[config.mk]
export PLATFORM = asap7
export DESIGN_NAME = rpn_stack_ram
export DESIGN_NICKNAME = d
export VERILOG_FILES = /design/src/rtl/rpn_stack_ram.sv
export SDC_FILE = /design/constraint.sdc
export NUM_CORES = 1
export LEC_CHECK = 0
export CAP_MARGIN = 20
export CORE_ASPECT_RATIO = 2
export CORE_MARGIN = 0.75
export CORE_UTILIZATION = 40
export CORNER = BC
export DETAILED_ROUTE_END_ITERATION = 6
export DONT_BUFFER_PORTS = 1
export GPL_TIMING_DRIVEN = 0
export PLACE_DENSITY = 0.67
export SYNTH_ARGS = -nofsm -noshare
export SYNTH_HDL_FRONTEND = slang
export SYNTH_SLANG_ARGS = --single-unit
[constraint.sdc]
# times in ps, capacitances in fF
create_clock -name clk -period 273 [get_ports clk]
set_clock_uncertainty 5 [all_clocks]
set_input_delay 54.6 -clock clk [delete_from_list [all_inputs] [get_ports clk]]
set_output_delay 54.6 -clock clk [all_outputs]
set_load 1 [all_outputs]
[src/rtl/rpn_stack_ram.sv]
// rpn_stack_ram - operand stack for the RPN datapath.
//
// The top two entries (top, next) are held in registers so the ALU always
// sees both operands. Entries below them spill into a synchronous-read RAM
// (one write port, one registered read port). Entry k (k >= 2, counting
// from the top) lives at mem[count-1-k], so the RAM fills from address 0
// upward, like an ordinary stack.
//
// Ports:
//   clk, rst_n      rising-edge clock, asynchronous active-low reset
//   push            push din (strobe)
//   pop             discard top (strobe)
//   reduce          replace top and next with din (strobe)
//   clear           empty the stack and clear the error flags
//   din             value for push/reduce
//   top, next       entries 0 and 1 (registered; 0 when the slot is unused)
//   count           entries held, 0..DEPTH
//   empty, full     count==0, count==DEPTH
//   ready           1 = push/pop/reduce accepted this cycle
//   overflow_err    sticky, set by push while full
//   underflow_err   sticky, set by pop on empty or reduce with < 2 entries
//
// FSM states:
//   state  | meaning
//   IDLE   | ready; ops accepted
//   REFILL | one cycle; next is reloaded from the RAM read data
module rpn_stack_ram #(
  parameter int DATA_WIDTH = 8,
  parameter int DEPTH      = 16
) (
  input  logic                          clk,
  input  logic                          rst_n,
  input  logic                          push,
  input  logic                          pop,
  input  logic                          reduce,
  input  logic                          clear,
  input  logic [DATA_WIDTH-1:0]         din,
  output logic [DATA_WIDTH-1:0]         top,
  output logic [DATA_WIDTH-1:0]         next,
  output logic [$clog2(DEPTH):0]        count,
  output logic                          empty,
  output logic                          full,
  output logic                          ready,
  output logic                          overflow_err,
  output logic                          underflow_err
);

  localparam int ADDR_WIDTH = $clog2(DEPTH);
  localparam int CW         = ADDR_WIDTH + 1;

  localparam logic [CW-1:0] ONE     = CW'(1);
  localparam logic [CW-1:0] TWO     = CW'(2);
  localparam logic [CW-1:0] THREE   = CW'(3);
  localparam logic [CW-1:0] DEPTH_C = CW'(DEPTH);

  typedef enum logic {IDLE = 1'b0, REFILL = 1'b1} state_t;

  state_t                  state_q, state_d;
  logic [DATA_WIDTH-1:0]   top_d, next_d;
  logic [CW-1:0]           count_d;
  logic                    ovf_d, unf_d;

  logic                    wr_en, rd_en;
  logic [ADDR_WIDTH-1:0]   wr_addr, rd_addr;
  logic [DATA_WIDTH-1:0]   rd_data;
  logic [DATA_WIDTH-1:0]   mem [DEPTH];

  // Spill RAM. Not reset. A write and a read never target the same address
  // in one cycle: writes happen only on push, reads only on pop/reduce.
  always_ff @(posedge clk) begin
    if (wr_en) mem[wr_addr] <= next;
    if (rd_en) rd_data <= mem[rd_addr];
  end

  always_ff @(posedge clk or negedge rst_n) begin
    if (!rst_n) begin
      state_q       <= IDLE;
      top           <= '0;
      next          <= '0;
      count         <= '0;
      overflow_err  <= 1'b0;
      underflow_err <= 1'b0;
    end else begin
      state_q       <= state_d;
      top           <= top_d;
      next          <= next_d;
      count         <= count_d;
      overflow_err  <= ovf_d;
      underflow_err <= unf_d;
    end
  end

  always_comb begin
    state_d = state_q;
    top_d   = top;
    next_d  = next;
    count_d = count;
    ovf_d   = overflow_err;
    unf_d   = underflow_err;
    wr_en   = 1'b0;
    rd_en   = 1'b0;
    wr_addr = '0;
    rd_addr = '0;
    ready   = (state_q == IDLE);

    if (clear) begin
      // Clear wins over everything, including an in-flight refill.
      state_d = IDLE;
      top_d   = '0;
      next_d  = '0;
      count_d = '0;
      ovf_d   = 1'b0;
      unf_d   = 1'b0;
    end else if (state_q == REFILL) begin
      // Read data was captured on the op edge; push/pop/reduce are ignored.
      next_d  = rd_data;
      state_d = IDLE;
    end else if (push) begin
      if (count == DEPTH_C) begin
        ovf_d = 1'b1;
      end else begin
        if (count >= TWO) begin
          wr_en   = 1'b1;
          wr_addr = ADDR_WIDTH'(count - TWO);
        end
        next_d  = top;
        top_d   = din;
        count_d = count + ONE;
      end
    end else if (pop) begin
      if (count == '0) begin
        unf_d = 1'b1;
      end else begin
        // With a single entry next is already 0, so top falls to 0.
        top_d   = next;
        count_d = count - ONE;
        if (count >= THREE) begin
          rd_en   = 1'b1;
          rd_addr = ADDR_WIDTH'(count - THREE);
          state_d = REFILL;
        end else begin
          next_d = '0;
        end
      end
    end else if (reduce) begin
      if (count < TWO) begin
        unf_d = 1'b1;
      end else begin
        top_d   = din;
        count_d = count - ONE;
        if (count >= THREE) begin
          rd_en   = 1'b1;
          rd_addr = ADDR_WIDTH'(count - THREE);
          state_d = REFILL;
        end else begin
          next_d = '0;
        end
      end
    end
  end

  assign empty = (count == '0);
  assign full  = (count == DEPTH_C);

endmodule

Yosys cells after proc, flatten, opt, wreduce, memory -nomap -nowiden. Memories as Yosys holds them, arrays and structs flattened. A register that Yosys moved wholly into a read port is not among the register bits. Index checks and enable logic that the tools add are counted.

Shift-type cells: 0. Equality and inequality tests: 10. $mul: 0. Mux-type cells: 64. $add $sub $neg: 4. Magnitude comparators: 3. Divide/modulo/power cells: 0. Reduce and logical (&&, ||, !) cells: 11. Bitwise operators: 1.

Operators with widths (count): 2-to-1 mux 8 bit (17); 2-to-1 mux 4 bit (13); 2-to-1 mux 5 bit (8); 2-to-1 mux 1 bit (26); >= comparator 5 x 2 -> 1 bit (second input constant) (2); AND reduction 5 bit (2); inequality test 4 bit (second input constant) (2); subtractor 4 x 2 -> 4 bit (second input constant) (2); nonzero test 3 bit (2); adder 5 x 1 -> 5 bit (second input constant) (1); equality test 5 bit (second input constant) (1); zero test 5 bit (1); less-than comparator 5 x 2 -> 1 bit (second input constant) (1); inequality test 5 x 4 -> 1 bit (second input constant) (1); inequality test 5 bit (second input constant) (1); nonzero test 5 bit (1); subtractor 5 x 1 -> 5 bit (second input constant) (1); inequality test 4 x 3 -> 1 bit (second input constant) (1); AND reduction 4 bit (1); nonzero test 2 bit (2); nonzero test 4 bit (1); inequality test 3 x 1 -> 1 bit (second input constant) (1); inequality test 3 bit (second input constant) (1); AND reduction 3 bit (1); other kinds (3) (3).

Bits in latches: 0. Bits in registers: 24. Logic and storage cells: 100. Memories kept: 1. Memory bits (read-only): 0. Input port bits: 14. Output and inout bits: 26. Bits in writable memories: 128.

Memories: mem (depth 16, width 8, read ports 1, clocked after Yosys merged registers in 1, wr ports 1, RTL line 66) `logic [DATA_WIDTH-1:0] mem [DEPTH];`.

Longest topological paths before layout. Gate-level depths: netlist of run 1.

Word-level depth: 8. Mapped depth: 11. Gate-level depth less buffers: 9.

Least setup slack after synthesis of run 1. OpenSTA, ideal clock, no wires.

Kind: input-to-reg. Start: input clear. End: register rd_data[3], read port of mem. Arrival time: 235.1 ps. Stages: 11. Path buffers: 2. Required time: 252.6 ps. Library setup time: 15.4 ps. Setup slack: 17.5 ps. Path through: BUFx6f INVx4 AND4x2 NAND2x1 OR2x6 INVx3 AND2x4 BUFx4f OA211x2 OA33x2 AOI21x1.

Longest elaborated chain between the ends: 1.

Ends and longest elaborated chain: start: declaration (RTL line 36) `input logic clear,`; 2-to-1 mux 4 bit or 2-to-1 mux 1 bit (tied branches) (RTL line 106) `if (clear) begin`; end: declaration (RTL line 65) `logic [DATA_WIDTH-1:0] rd_data;`.

Parallel ways exist; a longest one is shown, timed or not. A chain may end at the register's enable or synchronous reset.

Worst setup path after layout of run 1.
Start: register count[4]. End: register rd_data[2], read port of mem.

Longest elaborated chain between the ends: 8.

Ends and longest elaborated chain: start: declaration (RTL line 40) `output logic [$clog2(DEPTH):0] count,`; start signal: assignment (RTL line 87) `count <= count_d;`; >= comparator 5 x 2 -> 1 bit (RTL line 137, 151); 2-to-1 mux 4 bit or 2-to-1 mux 1 bit (tied branches) (RTL line 137, 151); 2-to-1 mux 4 bit or 2-to-1 mux 1 bit (tied branches) (RTL line 146) `if (count < TWO) begin`; 2-to-1 mux 4 bit or 2-to-1 mux 1 bit (tied branches) (RTL line 145) `end else if (reduce) begin`; 2-to-1 mux 4 bit or 2-to-1 mux 1 bit (tied branches) (RTL line 130) `end else if (pop) begin`; 2-to-1 mux 4 bit or 2-to-1 mux 1 bit (tied branches) (RTL line 118) `end else if (push) begin`; 2-to-1 mux 4 bit or 2-to-1 mux 1 bit (tied branches) (RTL line 114) `end else if (state_q == REFILL) begin`; 2-to-1 mux 4 bit or 2-to-1 mux 1 bit (tied branches) (RTL line 106).

Parallel ways exist; a longest one is shown, timed or not.

==> impl_metrics.py, run 1 <==
metrics = {
    "pwr": {
        "p_leak_nw": 79.4,
        "power_density_nw_per_um2": 36000,
        "total_power_mw": 4.66,
        "ir_worst_vdd_uv": 9940,
    },
    "layout": {
        "multi_input_comb_area_um2": 58.5,
        "fin_nets": 909,
        "layout-drive-gt1-share_pct": 33.3,
        "antenna_cells": 0,
        "seqCellArea_um2": 46.4,
        "fillers": 1341,
        "syn2layout_area_growth_pct": 13.7,
        "final_area_um2": 129,
    },
    "floorplan": {
        "die_area_um2": 340,
        "initial_utilization_pct": 40.3,
        "die_height_um": 25.3,
        "pin_count": 40,
        "die_w_um": 13.4,
        "core-area_um2": 282,
        "num_rows": 88,
    },
    "sta": {
        "finalCriticalPeriod_ps": 269,
        "max_slew_margin_pct": 73.7,
        "worst_slew_pin_slew_ps": 84.2,
        "timing.final.ws_setup_ps": 3.93,
        "final-max-slew-violation-count": 0,
        "setup-violations-final": 0,
        "fin_crit_sh_pct": 98.6,
        "hold_viol_final": 0,
        "fmax_mhz": 3720,
    },
    "clocking": {
        "cts_tree": "built",
        "clk_pin_slew_worst_paths_ps": 11,
        "clock_latency_ps": 62,
        "cts-buffers-inserted": 17,
        "root_buffer": "BUFx8",
        "htree_levels": 4,
        "cts_buffer_depth": 2,
        "clock_sinks": 152,
    },
    "placed_design": {
        "gp_congestion": 0.627,
        "postPlaceCellArea_um2": 120,
        "dpl_worst_slack_ps": -13.5,
        "hpwl_um": 1980,
        "port-buffer-count": 0,
    },
    "global_routing": {
        "grt_max_degree": 25,
        "grt_pass1_vias": 7284,
        "overflow": 0,
        "grt_pass1_wl_um": 4160,
        "track_usage_pct": 10.1,
    },
    "drt": {
        "firstDrtPassIters": 4,
        "ant_nets": 0,
        "wire_per_inst_um": 2.57,
        "wl_um": 2780,
        "drt_iter0_drc": 171,
        "vias": 8138,
        "vias_per_cell": 7.51,
        "route.detailed.drc": 0,
    },
    "synthesis": {
        "avgSynthCellArea_um2": 0.135,
        "synth_seq_cells": 152,
        "ys_warn_count": 2,
        "seq_area_frac_synth_pct": 40.8,
        "syn_inst": 844,
        "ys_types": 43,
        "syn_area_um2": 114,
    },
    "worst_setup_path": {
        "crit_type": "reg2reg",
        "cp.arrival_ps": 317,
        "endpoint_kind": "flip-flop",
        "worst-r2r-cell-count": 9,
        "critPathRequiredTime_ps": 321,
        "worstPathMaxFanout": 10,
        "start_kind": "flip-flop",
    },
    "job": {
        "maxCapViolations": 0,
    },
    "hold_path": {
        "min_path_type": "in2reg",
        "min_path_cells": 3,
    },
    "outcome": {
        "status": "finished clean",
    },
}
metal layers:
layer	routed length [um]	GRT usage, %	vias up
M1	-	-	3004
M2	1050	23.2	4590
M3	1400	20.7	498
M4	270	2.67	46
M5	60	2.31	0
M6	0	0	0
M7	0	0	-
power breakdown:
group	internal (mW)	leakage [nW]	switching [mW]
combinational	0.943	51.2	0.818
sequential	1.48	20.8	0.280
clock	0.723	7.38	0.415
total	3.14	79.4	1.51
synthesized netlist by cell type (all sizes together):
master / number / share of area [%]
OA21: 126 / 11
AO32: 7 / 0.72
INV: 46 / 1.9
OR5: 1 / 0.10
OA33: 2 / 0.26
DFFASRHQN: 24 / 8.0
AOI21: 8 / 0.82
XOR2: 2 / 0.28
AND4: 22 / 2.0
OR2: 7 / 0.62
DFFHQN: 128 / 33
NAND3: 2 / 0.40
OA211: 13 / 1.3
OA221: 2 / 0.41
FA: 1 / 0.18
OR4: 8 / 0.72
NOR2: 3 / 0.28
OR3: 24 / 1.8
OAI21: 14 / 1.4
AO21: 52 / 4.0
AND2: 14 / 1.2
AO221: 11 / 1.4
AND3: 65 / 5.1
XNOR2: 6 / 0.85
NAND2: 146 / 11
AO22: 1 / 0.12
BUF: 77 / 5.8
TIEHI: 1 / 0.038
AOI211: 30 / 4.6
AO31: 1 / 0.21
cells in the final DEF (no fill, tap or decap), types with 24 or more instances in the layout:
master         n
TIEHIx1       24
OA21x2       126
NAND2x1      146
DFFHQNx1     128
BUFx2         47
DFFASRHQNx1   24
AND3x1        63
AOI211x1      30
INVx1         41
AO21x1        52
critical path, stage by stage (launching register included):
cell,delay (ps)
DFFASRHQNx1,53
NAND3x1,24
AO31x2,23
BUFx2,26
BUFx3,26
AND4x1,25
AOI211x1,10
OR3x1,23
AO32x1,23
AO21x1,16
final cells by class:
| class | instances | share of cell area (%) |
|---|---|---|
| Multi-Input combinational cell | 568 | 45.3 |
| Sequential cell | 152 | 35.9 |
| Clock buffer | 23 | 5.17 |
| Buffer | 69 | 4.94 |
| Tap cell | 176 | 3.97 |
| Inverter | 46 | 1.66 |
| Clock inverter | 9 | 1.17 |
| Timing Repair Buffer | 16 | 1.11 |
| Tie cell | 24 | 0.812 |
path summary, 6_finish.rpt:
path | start | endpoint | slack [ps]
min in group asynchronous | rst_n | count[1] | 10
max in group asynchronous | rst_n | next[3] | 229
max reg2reg | count[4] | rd_data[2] | 4
min | clear | count[1] | 5
min reg2reg | mem[1][3] | mem[1][3] | 40
max | count[4] | rd_data[2] | 4
metrics by stage:
step | TNS [ps] | hold WS (ps) | util (%) | cells
2_1_floorplan | 0 | 32.7 | - | 867
3_3_place_gp | -105 | 33.2 | 42.5 | 1043
3_5_place_dp | -120 | 33.3 | 42.5 | 1043
4_1_cts | 0 | 2.07 | 45.6 | 1081
5_1_grt | -0.0250 | 3.59 | 45.8 | 1083
6_report | 0 | 5.42 | 45.8 | 1083
state kept, by name, summed over array words and instances, names as in the netlist:
name           cells
count              5
mem              120
next               8
overflow_err       1
rd_data            8
state_q            1
top                8
underflow_err      1
repair_timing:
| action | in CTS | in global routing |
|---|---|---|
| gates cloned | 0 | 2 |
| gates resized for setup | 7 | 9 |
| pin swaps | 5 | 3 |
| hold buffers | 2 | 0 |
| endpoints found under the setup margin | 43 | 14 |
| setup buffers | 9 | 3 |
| endpoints found under the hold margin | 24 | 0 |
kinds of logic (layout without fill, tap and decap cells):
logic type / Yosys count / count (layout) / synth area share (%)
AND/OR/NAND/NOR: 292 / 292 / 23.5
AO/OA/AOI/OAI: 267 / 267 / 26.6
flip-flops: 152 / 152 / 40.8
buffers and inverters: 123 / 163 / 7.73
XOR/XNOR: 8 / 8 / 1.13
adder cells (fa/ha/maj): 1 / 1 / 0.179
other: 1 / 24 / 0.0385
Note: power is estimated with default switching activity, not from simulation.
==> inputs of run 2 (changes only) <==
--- a/config.mk
+++ b/config.mk
@@ -8,5 +8,7 @@
 export CAP_MARGIN = 20
+export CELL_PAD_IN_SITES_DETAIL_PLACEMENT = 0
+export CELL_PAD_IN_SITES_GLOBAL_PLACEMENT = 1
 export CORE_ASPECT_RATIO = 2
 export CORE_MARGIN = 0.75
-export CORE_UTILIZATION = 40
+export CORE_UTILIZATION = 51
 export CORNER = BC
@@ -15,3 +17,3 @@
 export GPL_TIMING_DRIVEN = 0
-export PLACE_DENSITY = 0.67
+export PLACE_DENSITY = 0.91
 export SYNTH_ARGS = -nofsm -noshare
==> constraint.sdc (replaced) <==
# times in ps, capacitances in fF
create_clock -name clk -period 273 [get_ports clk]
set_clock_uncertainty 5 [all_clocks]
set_input_delay 40.95 -clock clk [delete_from_list [all_inputs] [get_ports clk]]
set_output_delay 40.95 -clock clk [all_outputs]
set_load 1 [all_outputs]
==> impl_metrics.py, run 2 (synthesized netlist as in run 1, its figures left out) <==
metrics = {
    "outcome": {
        "status": "finished clean",
    },
    "hold_path": {
        "min_path_type": "in2reg",
    },
    "drt": {
        "ant_nets": 0,
        "vias_per_cell": 7.57,
        "vias": 8115,
        "drt_iter0_drc": 107,
        "wl_m4_um": 214,
        "top_layer": "M7",
        "route.layer.m2.wl_um": 855,
        "route.detailed.drc": 0,
        "route.m3.wl_um": 1520,
        "wire_per_inst_um": 2.51,
        "firstDrtPassIters": 4,
        "wl_um": 2690,
    },
    "clocking": {
        "clk_pin_slew_worst_paths_ps": 12,
        "clock_sinks": 152,
        "cts-buffers-inserted": 17,
        "cts_tree": "built",
        "clock_latency_ps": 65,
        "root_buffer": "BUFx4",
        "htree_levels": 4,
        "cts_buffer_depth": 2,
    },
    "layout": {
        "final_cell_mix": "NAND2x1, DFFHQNx1, OA21x2",
        "seqCellArea_um2": 46.4,
        "fin_nets": 920,
        "layout-drive-gt1-share_pct": 34.1,
        "fillers": 1165,
        "syn2layout_area_growth_pct": 12.3,
        "postLayoutCoreUtil_pct": 58.3,
        "largest_register_ffs": 120,
        "final_common_cell": "NAND2x1",
        "multi_input_comb_area_um2": 58.6,
        "final_area_um2": 128,
        "antenna_cells": 0,
        "largest_register": "mem",
    },
    "sta": {
        "setup-violations-final": 0,
        "fin_crit_sh_pct": 99.0,
        "final-max-slew-violation-count": 0,
        "worst_slew_pin_slew_ps": 82.5,
        "finalCriticalPeriod_ps": 270,
        "max_slew_margin_pct": 74.2,
        "fmax_mhz": 3700,
        "grt_setup_unrepaired": "true",
        "hold_viol_final": 0,
    },
    "floorplan": {
        "num_rows": 77,
        "die_height_um": 22.6,
        "initial_utilization_pct": 51.9,
        "pin_count": 40,
        "die_w_um": 12.1,
        "core-area_um2": 219,
        "die_area_um2": 273,
    },
    "worst_setup_path": {
        "worstPathMaxFanout": 10,
        "critPathRequiredTime_ps": 328,
        "start_kind": "flip-flop",
        "critPathBufInv": 3,
        "slowest_stage": "DFFASRHQNx1",
        "endpoint_kind": "flip-flop",
        "cp_top_family": "simple AND/OR/NAND/NOR gates",
        "max_stage_delay_ps": 48,
        "cp.arrival_ps": 326,
        "crit_chain": "BUFx4f, XNOR2x2, NOR2x2, BUFx6f, BUFx3, AND4x1, AOI211x1, OR3x1, OA211x2, AO221x1",
        "crit_type": "reg2reg",
    },
    "global_routing": {
        "grt_pass1_vias": 7245,
        "track_usage_pct": 12.3,
        "grt_pass1_wl_um": 4060,
        "overflow": 0,
        "grt_max_degree": 25,
    },
    "job": {
        "maxCapViolations": 0,
    },
    "pwr": {
        "internal_power_mw": 3.06,
        "power_frac_comb_pct": 39.0,
        "pwr-share-clk_pct": 22.0,
        "power_frac_seq_pct": 39.0,
        "swShare_pct": 31.9,
        "power_density_nw_per_um2": 35200,
        "p_leak_nw": 78.5,
        "p_switching_mw": 1.43,
        "ir_worst_vdd_uv": 16100,
    },
    "placed_design": {
        "port-buffer-count": 0,
        "hpwl_um": 2020,
        "postPlaceCellArea_um2": 119,
        "gp_congestion": 0.668,
    },
}
## run 2: what timing repair did
action / 4_1_cts / 5_1_grt
endpoints found under the hold margin: 36 / 0
gates resized for setup: 3 / 11
setup endpoints to repair: 15 / 25
setup buffers: 8 / 5
hold buffers: 14 / 0
pin swaps: 2 / 1
## run 2: power groups by stage
stage / Sequential [mW] / Clock, mW / Combinational (mW)
after floorplan: 1.75 / 0 / 1.48
after global placement: 1.78 / 0 / 1.64
after detailed placement: 1.78 / 0 / 1.66
after CTS: 1.75 / 0.991 / 1.71
after global routing: 1.77 / 1.02 / 1.81
final: 1.75 / 0.987 / 1.75
## run 2: path summary, 6_finish.rpt
check                           slack [ps]  depth (start not counted)          to       from
max in group asynchronous              235                          3    count[3]      rst_n
worst max-delay path                     3                         10  rd_data[5]   count[1]
worst max register to register           3                         10  rd_data[5]   count[1]
worst min register to register          40                          2   mem[1][6]  mem[1][6]
min in group asynchronous                4                          3     next[6]      rst_n
worst min-delay path                     3                          4    count[1]      clear
## run 2: per-layer routing
metal	up-vias	track usage [%]
M1	3026	-
M2	4552	22.4
M3	473	28.8
M4	60	3.41
M5	2	4.28
M6	2	0
M7	-	0
## run 2: cell type report
class / count / share of cell area [%]
clock buffers: 28 / 4.78
clock inverters: 4 / 0.297
inverters: 46 / 1.68
flip-flops and latches: 152 / 36.4
repair buffers: 27 / 1.69
well taps: 154 / 3.52
multi-input cells: 568 / 45.9
plain buffers: 69 / 4.98
tie cells: 24 / 0.822
## run 2: worst reg2reg max path, stage delays in order, from the launching register on
cell and delay (ps):
DFFASRHQNx1 48, BUFx4f 23, XNOR2x2 32, NOR2x2 13, BUFx6f 20, BUFx3 17
AND4x1 24, AOI211x1 9, OR3x1 25, OA211x2 29, AO221x1 22
## run 2: through the flow
stage          worst slack (ps)  hold WS (ps)  TNS, ps  std cells  power [mW]
6_report                   2.61          2.59        0       1072        4.49
5_1_grt                 -0.0856         0.745  -0.0856       1072        4.60
4_1_cts                   0.117         0.129        0       1075        4.45
3_5_place_dp              -6.38          19.5    -82.4       1021        3.44
3_3_place_gp              -6.09          19.5    -66.4       1021        3.42
2_1_floorplan              17.9          19.0        0        867        3.23
==> inputs of run 3 (changes only) <==
- CORE_UTILIZATION: 51 -> 55
- PLACE_DENSITY: 0.91 -> 0.88
- clock period: 273 -> 318 ps (I/O delays scaled with it)
==> impl_metrics.py, run 3 (synthesized netlist as in run 1, its figures left out) <==
metrics = {
    "sta": {
        "max_slew_margin_pct": 79.8,
        "fmax_mhz": 3470,
        "fin_crit_sh_pct": 90.5,
        "finalSetupTns_ps": 0,
        "hold_viol_final": 0,
        "finalCriticalPeriod_ps": 288,
        "final-max-slew-violation-count": 0,
        "grt_setup_unrepaired": "false",
        "setup-violations-final": 0,
        "worst_slew_pin_slew_ps": 64.7,
    },
    "clocking": {
        "clock_sinks": 152,
        "postCtsSetupBuffers": 0,
        "clock_latency_ps": 68,
        "cts-buffers-inserted": 17,
        "htree_levels": 4,
        "clk_pin_slew_worst_paths_ps": 13,
        "ctsResizeCount": 0,
        "postCtsHoldBufs": 6,
        "cts_tree": "built",
        "root_buffer": "BUFx4",
        "cts_buffer_depth": 2,
    },
    "worst_setup_path": {
        "startpoint": "count[0]",
        "worstPathMaxFanout": 10,
        "endpoint_kind": "flip-flop",
        "r2r-end": "rd_data[2]",
        "timing.rr.start": "count[0]",
        "crit_type": "reg2reg",
        "endpoint": "rd_data[2]",
        "cp.arrival_ps": 341,
        "start_kind": "flip-flop",
        "worst-r2r-cell-count": 9,
        "critPathRequiredTime_ps": 371,
        "r2r_slack_ps": 30,
    },
    "placed_design": {
        "hpwl_um": 2090,
        "port-buffer-count": 0,
        "gp_congestion": 0.633,
        "postPlaceCellArea_um2": 119,
    },
    "drt": {
        "vias": 8184,
        "firstDrtPassIters": 4,
        "wl_m4_um": 221,
        "route.detailed.drc": 0,
        "top_layer": "M7",
        "wl_um": 2800,
        "route.m3.wl_um": 1590,
        "drt_iter0_drc": 194,
        "wire_per_inst_um": 2.65,
        "vias_per_cell": 7.74,
        "route.layer.m2.wl_um": 861,
        "ant_nets": 0,
    },
    "global_routing": {
        "track_usage_pct": 13.5,
        "grt_pass1_vias": 7484,
        "grt_max_degree": 19,
        "overflow": 0,
        "grt_pass1_wl_um": 4170,
    },
    "pwr": {
        "p_leak_nw": 76.2,
        "ir_worst_vdd_uv": 8580,
        "power_density_nw_per_um2": 29500,
    },
    "floorplan": {
        "die_area_um2": 255,
        "pin_count": 40,
        "die_height_um": 21.8,
        "die_w_um": 11.7,
        "core-area_um2": 206,
        "initial_utilization_pct": 55.3,
        "num_rows": 75,
    },
    "job": {
        "maxCapViolations": 0,
    },
    "layout": {
        "largest_register_ffs": 120,
        "fin_nets": 911,
        "syn2layout_area_growth_pct": 10.1,
        "fillers": 1079,
        "final_common_cell": "NAND2x1",
        "antenna_cells": 0,
        "layout-drive-gt1-share_pct": 33.1,
        "final_cell_mix": "NAND2x1, DFFHQNx1, OA21x2",
        "largest_register": "mem",
        "final_area_um2": 125,
    },
    "outcome": {
        "status": "finished clean",
    },
    "hold_path": {
        "min_path_type": "in2reg",
    },
}
run 3: worst min path at each step:
| stage | slack [ps] | cells past startpoint | start | to |
|---|---|---|---|---|
| 4_1_cts | 2 | 3 | din[1] | top[1] |
| 3_3_place_gp | 26 | 0 | rst_n | count[4] |
| 5_1_grt | 2 | 3 | din[0] | top[0] |
| 6_report | 5 | 3 | reduce | underflow_err |
| 3_5_place_dp | 26 | 0 | rst_n | count[4] |
| 2_1_floorplan | 26 | 0 | rst_n | count[0] |
run 3: critical path, stage by stage, from the launching register on:
cell	delay [ps]
DFFASRHQNx1	56
INVx3	22
AO31x2	29
BUFx2	27
BUFx2	29
AND4x1	27
AOI211x1	9
OR3x1	27
AO32x1	23
AO21x1	16
run 3: cell type report:
cell class / count / area (um^2) / share of cell area [%]
sequential: 152 / 46.4 / 37.1
timing repair buffer: 10 / 0.729 / 0.582
tie: 24 / 1.05 / 0.838
inverter: 46 / 2.14 / 1.71
buffer: 77 / 6.65 / 5.31
clock buffer: 26 / 5.04 / 4.03
clock inverter: 4 / 0.321 / 0.256
tap: 150 / 4.37 / 3.49
multi-input combinational: 568 / 58.5 / 46.7
run 3: metrics by stage:
stage | hold slack, ps | instances | setup slack (ps) | util, % | power (mW)
after detailed placement | 26.3 | 1017 | 38.4 | 57.9 | 2.96
after global placement | 26.2 | 1017 | 39.4 | 57.9 | 2.94
after global routing | 2.05 | 1057 | 29.5 | 60.9 | 3.78
after CTS | 2.44 | 1053 | 38.6 | 60.8 | 3.68
final | 4.79 | 1057 | 30.1 | 60.9 | 3.69
after floorplan | 25.8 | 867 | 62.9 | - | 2.77
run 3: power breakdown:
group          switching, mW  internal (mW)  leakage [nW]
Combinational          0.687          0.760          50.4
Clock                  0.285          0.445          4.97
Sequential             0.245           1.27          20.8
run 3: layer usage:
metal	GRT usage (%)	up-vias
M6	0.0255	2
M4	3.29	89
M1	-	3006
M7	0.264	-
M3	31.1	548
M2	24.9	4533
M5	5.54	6
